[src/rtl/snake_pkg.sv]
// Shared direction encoding and helpers for the snake direction queue.
// Direction codes match the move register encoding used by the processor.
package snake_pkg;

    localparam int DIR_W = 3;

    typedef logic [DIR_W-1:0] dir_t;

    localparam dir_t DIR_NONE  = 3'd0;
    localparam dir_t DIR_UP    = 3'd1;
    localparam dir_t DIR_RIGHT = 3'd2;
    localparam dir_t DIR_DOWN  = 3'd3;
    localparam dir_t DIR_LEFT  = 3'd4;

    function automatic dir_t opposite(input dir_t dir);
        case (dir)
            DIR_UP:    return DIR_DOWN;
            DIR_RIGHT: return DIR_LEFT;
            DIR_DOWN:  return DIR_UP;
            DIR_LEFT:  return DIR_RIGHT;
            default:   return DIR_NONE;
        endcase
    endfunction

endpackage

[src/rtl/snake_btn_debounce.sv]
// One button: 2-flop synchroniser, optional debounce counter, one-cycle press pulse.
// Debounce counter present only when SNAKE_DIR_QUEUE_DEBOUNCE_EN is defined.
module snake_btn_debounce
    import snake_pkg::*;
#(
    parameter int DEBOUNCE_CYCLES = 250000
) (
    input  logic clock,
    input  logic resetn,
    input  logic btn_n,
    output logic press
);

    logic sync1;
    logic sync2;

    always_ff @(posedge clock or negedge resetn) begin
        if (!resetn) begin
            sync1 <= 1'b1;
            sync2 <= 1'b1;
        end else begin
            sync1 <= btn_n;
            sync2 <= sync1;
        end
    end

`ifdef SNAKE_DIR_QUEUE_DEBOUNCE_EN
    localparam int CNT_W = $clog2(DEBOUNCE_CYCLES + 1);

    logic [CNT_W-1:0] count;
    logic             level;

    // Level follows sync2 only after DEBOUNCE_CYCLES consecutive mismatching cycles.
    always_ff @(posedge clock or negedge resetn) begin
        if (!resetn) begin
            count <= '0;
            level <= 1'b1;
            press <= 1'b0;
        end else begin
            press <= 1'b0;
            if (sync2 != level) begin
                if (count == CNT_W'(DEBOUNCE_CYCLES - 1)) begin
                    count <= '0;
                    level <= sync2;
                    press <= level;
                end else begin
                    count <= count + 1'b1;
                end
            end else begin
                count <= '0;
            end
        end
    end
`else
    logic last;

    // DEBOUNCE_CYCLES is at least 1, so the range term is constant-true here.
    always_ff @(posedge clock or negedge resetn) begin
        if (!resetn) begin
            last  <= 1'b1;
            press <= 1'b0;
        end else begin
            last  <= sync2;
            press <= last & ~sync2 & (DEBOUNCE_CYCLES >= 1);
        end
    end
`endif

endmodule

[src/rtl/snake_dir_queue.sv]
// Per-player turn queue: debounced presses, reversal rejection, tick-driven commit.
// Build option SNAKE_DIR_QUEUE_DEBOUNCE_EN enables the debounce counters.
module snake_dir_queue
    import snake_pkg::*;
#(
    parameter int NUM_PLAYERS     = 2,
    parameter int DEBOUNCE_CYCLES = 250000,
    parameter int QUEUE_DEPTH     = 2,
    parameter int INIT_DIR        = 2
) (
    input  logic                     clock,
    input  logic                     resetn,
    input  logic [4*NUM_PLAYERS-1:0] btn_n,
    input  logic                     tick,
    input  logic                     clear,
    output logic [32*NUM_PLAYERS-1:0] move_out,
    output logic [NUM_PLAYERS-1:0]   pending,
    output logic [NUM_PLAYERS-1:0]   ovf
);

    localparam int   PTR_W    = (QUEUE_DEPTH > 1) ? $clog2(QUEUE_DEPTH) : 1;
    localparam int   OCC_W    = $clog2(QUEUE_DEPTH) + 1;
    localparam dir_t INIT_VAL = DIR_W'(INIT_DIR);

    logic [4*NUM_PLAYERS-1:0] press;

    for (genvar b = 0; b < 4*NUM_PLAYERS; b++) begin : g_btn
        snake_btn_debounce #(
            .DEBOUNCE_CYCLES(DEBOUNCE_CYCLES)
        ) u_btn (
            .clock  (clock),
            .resetn (resetn),
            .btn_n  (btn_n[b]),
            .press  (press[b])
        );
    end

    function automatic logic [PTR_W-1:0] next_ptr(input logic [PTR_W-1:0] ptr);
        return (ptr == PTR_W'(QUEUE_DEPTH - 1)) ? '0 : ptr + 1'b1;
    endfunction

    for (genvar p = 0; p < NUM_PLAYERS; p++) begin : g_player
        dir_t             slots [QUEUE_DEPTH];
        logic [PTR_W-1:0] rd_ptr;
        logic [PTR_W-1:0] wr_ptr;
        logic [PTR_W-1:0] tail_ptr;
        logic [OCC_W-1:0] occupancy;
        dir_t             move;
        logic             ovf_flag;
        logic [3:0]       btn_press;
        dir_t             cand;
        dir_t             ref_dir;
        logic             accept;
        logic             full;
        logic             do_push;
        logic             do_pop;

        assign btn_press = press[4*p +: 4];

        // Reference is the newest queued turn, so reversals are judged against what the snake will do.
        always_comb begin
            tail_ptr = (wr_ptr == '0) ? PTR_W'(QUEUE_DEPTH - 1) : wr_ptr - 1'b1;
            ref_dir  = (occupancy != '0) ? slots[tail_ptr] : move;
            if (btn_press[0])      cand = DIR_UP;
            else if (btn_press[1]) cand = DIR_RIGHT;
            else if (btn_press[2]) cand = DIR_DOWN;
            else if (btn_press[3]) cand = DIR_LEFT;
            else                   cand = DIR_NONE;
            accept  = (cand != DIR_NONE) && (cand != ref_dir) && (cand != opposite(ref_dir));
            full    = (occupancy == OCC_W'(QUEUE_DEPTH));
            do_pop  = tick && (occupancy != '0);
            do_push = accept && (!full || tick);
        end

        always_ff @(posedge clock or negedge resetn) begin
            if (!resetn) begin
                for (int i = 0; i < QUEUE_DEPTH; i++) slots[i] <= DIR_NONE;
                rd_ptr    <= '0;
                wr_ptr    <= '0;
                occupancy <= '0;
                move      <= INIT_VAL;
                ovf_flag  <= 1'b0;
            end else if (clear) begin
                rd_ptr    <= '0;
                wr_ptr    <= '0;
                occupancy <= '0;
                move      <= INIT_VAL;
                ovf_flag  <= 1'b0;
            end else begin
                if (do_pop) begin
                    move   <= slots[rd_ptr];
                    rd_ptr <= next_ptr(rd_ptr);
                end
                if (do_push) begin
                    slots[wr_ptr] <= cand;
                    wr_ptr        <= next_ptr(wr_ptr);
                end
                if (accept && full && !tick) ovf_flag <= 1'b1;
                if (do_push && !do_pop)      occupancy <= occupancy + 1'b1;
                else if (do_pop && !do_push) occupancy <= occupancy - 1'b1;
            end
        end

        assign move_out[32*p +: 32] = {{(32-DIR_W){1'b0}}, move};
        assign pending[p]           = (occupancy != '0);
        assign ovf[p]               = ovf_flag;
    end

endmodule
[config.mk]
export PLATFORM = asap7
export DESIGN_NAME = snake_dir_queue
export DESIGN_NICKNAME = d
export VERILOG_FILES = /design/src/rtl/snake_pkg.sv /design/src/rtl/snake_btn_debounce.sv /design/src/rtl/snake_dir_queue.sv
export SDC_FILE = /design/constraint.sdc
export NUM_CORES = 1
export LEC_CHECK = 0
export BUFFER_PORTS_ARGS = -buffer_cell BUFx2_ASAP7_75t_R
export CORE_MARGIN = 1.5
export CORE_UTILIZATION = 40
export CORNER = WC
export DETAILED_ROUTE_END_ITERATION = 8
export GPL_TIMING_DRIVEN = 0
export PLACE_DENSITY_LB_ADDON = 0.05
export RECOVER_POWER = 50
export SLEW_MARGIN = 20
export SYNTH_ARGS = -nofsm -noshare
export SYNTH_HDL_FRONTEND = slang
export SYNTH_SLANG_ARGS = --single-unit
[constraint.sdc]
# times in ps, capacitances in fF
create_clock -name clock -period 690 [get_ports clock]
set_input_delay 138 -clock clock [delete_from_list [all_inputs] [get_ports clock]]
set_output_delay 138 -clock clock [all_outputs]
set_load 1 [all_outputs]
==> results by group <==
Status
  – Outcome: finished clean

Cells and area
  – Leading cell type in the layout, fill and taps excluded: BUFx2
  – Diodes inserted: 0
  – Layout fillers: 679
  – Final instance area: 61.3 um2
  – Fin nets: 519
  – Commonest non-fill, non-tap cells in the layout: BUFx2, DFFASRHQNx1, TIEHIx1
  – Share of layout cells above drive strength 1: 36.3%
  – Post-layout util: 49.6%
  – Post-route insts no fill: 594
  – Multi-input logic area: 19.8 um2
  – Area Overhead vs Synth: 22.4%
  – Flip-flop and latch area: 22.7 um2

Timing
  – Slew Limit Fails: 0
  – Slew @ Worst Pin: 200 ps
  – Final setup fails: 0
  – Final hold violation count: 0
  – Fmax: 1650 MHz
  – Max-Slew Margin vs Limit: 37.4%
  – WHS: 45.8 ps
  – Minimum clock period after layout: 606 ps
  – Unrepaired setup endpoints after global routing: no
  – Final period util: 87.8%
  – Setup TNS: 0 ps
  – Worst clock skew: 5.15 ps

Synth
  – Largest cells by area after synthesis: DFFASRHQNx1, BUFx2, INVx1
  – Simple-gate share of the synthesized area: 18.8%
  – Seq/Total Area, Yosys: 45.4%
  – Synth cell types: 40
  – Flops & latches, synth: 60
  – Yosys Warn Count: 1
  – Top-area cell type share of the netlist area: 45.4%
  – Largest family of logic cells by synthesized area: compound AO/OA/AOI/OAI gates
  – Post-Syn Instances: 357
  – Cell taking the most area after synthesis: DFFASRHQNx1
  – Adder-cell area share of the yosys netlist: 0%
  – Compound-gate portion of the synthesized area: 18.8%
  – Avg Cell Area, Syn: 0.140 um2
  – XOR/XNOR share of the synthesized area: 1.92%
  – Fraction of registers with async set/reset: 100%
  – Netlist Area Pre-Place: 50.1 um2
  – Top_reg_cell synth: DFFASRHQNx1

Power
  – Power per Cell Area: 5100 mW/mm2
  – P_sw: 0.000116 W
  – Sw Ratio: 37.1%
  – Max VDD drop: 0.00289 V
  – Power Internal: 0.000196 W
  – Clock power frac: 20.4%
  – Comb power frac: 47.2%
  – Flop pwr share: 32.4%
  – Static Leak: 631 nW

Die
  – Core Area: 124 um2
  – Placement row count: 41
  – Die X: 14.2 um
  – Starting Density: 40.5%
  – Die area: 201 um2
  – I/O pin count: 80
  – DIE HEIGHT: 14.2 um

CTS
  – CTS tree: done
  – Post-cts resize count: 0
  – Clk buf depth: 2
  – CTS Root Cell: BUFx4
  – Worst skew pair latency: 89 ps
  – Htree depth: 3
  – Post-CTS Setup Bufs: 0
  – TritonCTS buffer count: 9
  – Post-CTS Hold Buffers: 0
  – CTS sink count: 60
  – Clk slew on worst S/H paths: 31 ps

Critical path
  – End of the worst register-to-register path: g_player[0].slots[4]
  – Worst path slowest cell: DFFASRHQNx1
  – Family with the most delay on the worst path: compound AO/OA/AOI/OAI gates
  – Worst path required time: 748 ps
  – Max FO, Critical Path: 10
  – R2R cell count: 9
  – Worst Path Buf+Inv: 1
  – RR Startpoint: g_player[0].wr_ptr
  – R2R setup slack: 84 ps
  – Cell Chain, Critical Path: BUFx6f > AND2x2 > AO221x2 > AO21x1 > AO32x1 > AO32x1 > AO221x2 > OR4x2 > AOI21x1
  – Worst Path Arrival: 664 ps
  – Max stage delay on crit path: 103 ps
  – Worst setup path class: register to register
  – Crit path launch type: register
  – CP Capture Type: register

Global route
  – Overall routing resource usage: 5.79%
  – Pin count of the biggest net entering global routing: 23
  – Total gr overflow: 0
  – Vias in the first global route: 3,023
  – First-pass GRT wire length: 1.47 mm

Routing
  – DR WL M3: 419 um
  – Antenna Nets Post-Route: 0
  – Remaining DRCs: 0
  – Vias: 3,387
  – WL M2: 360 um
  – M4 WL: 89 um
  – Starting DRT DRC Count: 137
  – TritonRoute pass-1 iters: 4
  – DRT Wirelength: 904 um
  – Via/cell ratio: 5.70
  – Avg WL per Cell: 1.52 um

Hold path
  – Worst min path class: input port to register
  – WHS Endpoint: g_btn[7].u_btn.sync1
  – Worst hold stages: 1
  – Hold path startpoint: btn_n[7]

Flow run
  – Max cap viols: 0

Placement
  – Port buffer count: 21
  – Dpl cell area: 59.8 um2
  – Half-perimeter wire length after placement: 710 um
  – GPL Wtd Cong: 0.522
  – Dpl cells: 578
==> area by class of cell <==
type                    count  share of cell area (%)
clock inverters             2                   0.285
plain buffers              71                    8.96
multi-input cells         178                    32.3
repair buffers             23                    3.14
tie cells                 118                    8.41
well taps                  82                    3.90
clock buffers              14                    2.69
flip-flops and latches     60                    37.1
inverters                  46                    3.28
==> worst max-delay path by stage <==
stage               cells past startpoint                    to                     start
global route                            9  g_player[1].slots[5]        g_player[1].wr_ptr
detailed placement                      9    g_player[1].wr_ptr        g_player[1].wr_ptr
global placement                        8  g_player[0].slots[1]  g_player[0].occupancy[1]
floorplan                               9  g_player[0].slots[1]        g_player[0].wr_ptr
finish                                  9  g_player[0].slots[4]        g_player[0].wr_ptr
CTS                                     9  g_player[0].slots[4]        g_player[0].wr_ptr
==> power by group through the flow <==
stage          logic [W]  clock network (W)  registers, W
6_report        0.000148          0.0000637      0.000101
5_1_grt         0.000156          0.0000681      0.000103
4_1_cts         0.000148          0.0000653      0.000102
3_5_place_dp    0.000147                  0      0.000103
3_3_place_gp    0.000145                  0      0.000103
2_1_floorplan   0.000129                  0      0.000100
==> logic make-up after synthesis <==
kind of cell           after synthesis
AO/OA/AOI/OAI                       75
XOR/XNOR                             6
buffers and inverters              117
flip-flops                          60
other                                2
AND/OR/NAND/NOR                     97
==> state kept, by name (all words and copies together) (netlist names) <==
name                cells
g_btn.u_btn.press       8
g_player.rd_ptr         2
g_btn.u_btn.sync1       8
g_player.move           6
g_player.ovf_flag       2
g_btn.u_btn.sync2       8
g_btn.u_btn.last        8
g_player.wr_ptr         2
g_player.occupancy      4
g_player.slots         12
==> routing by layer <==
layer	track usage (%)	vias to the layer above	part of all wire (%)
M1	-	1329	-
M2	12.7	1819	40
M3	10.7	189	46
M4	3.23	50	9.8
M5	2.00	0	3.8
M6	0	0	0
M7	0	-	0
==> stage by stage <==
stage	total power [W]	worst slack, ps
finish	0.000313	84.0
global route	0.000327	63.8
CTS	0.000315	87.8
detailed placement	0.000251	89.4
global placement	0.000249	92.3
floorplan	0.000229	112
==> cells in the mapped netlist, types with 2 or more instances <==
cell / n
BUFx2: 67
OR4x1: 5
AOI21x1: 9
AOI221x1: 3
OR2x4: 3
OA211x2: 7
NOR2x1: 10
OA21x2: 12
AO21x1: 13
DFFASRHQNx1: 60
AND4x1: 8
AND4x2: 7
OR5x2: 2
AND2x2: 22
INVx1: 46
AND3x1: 8
AO32x1: 3
BUFx6f: 3
AO221x2: 4
OAI21x1: 9
NAND2x2: 2
NAND2x1: 9
AOI211x1: 7
OR2x2: 8
NAND3x1: 2
AO221x1: 3
OR3x1: 8
XNOR2x2: 5
Note: power is estimated with default switching activity, not from simulation.
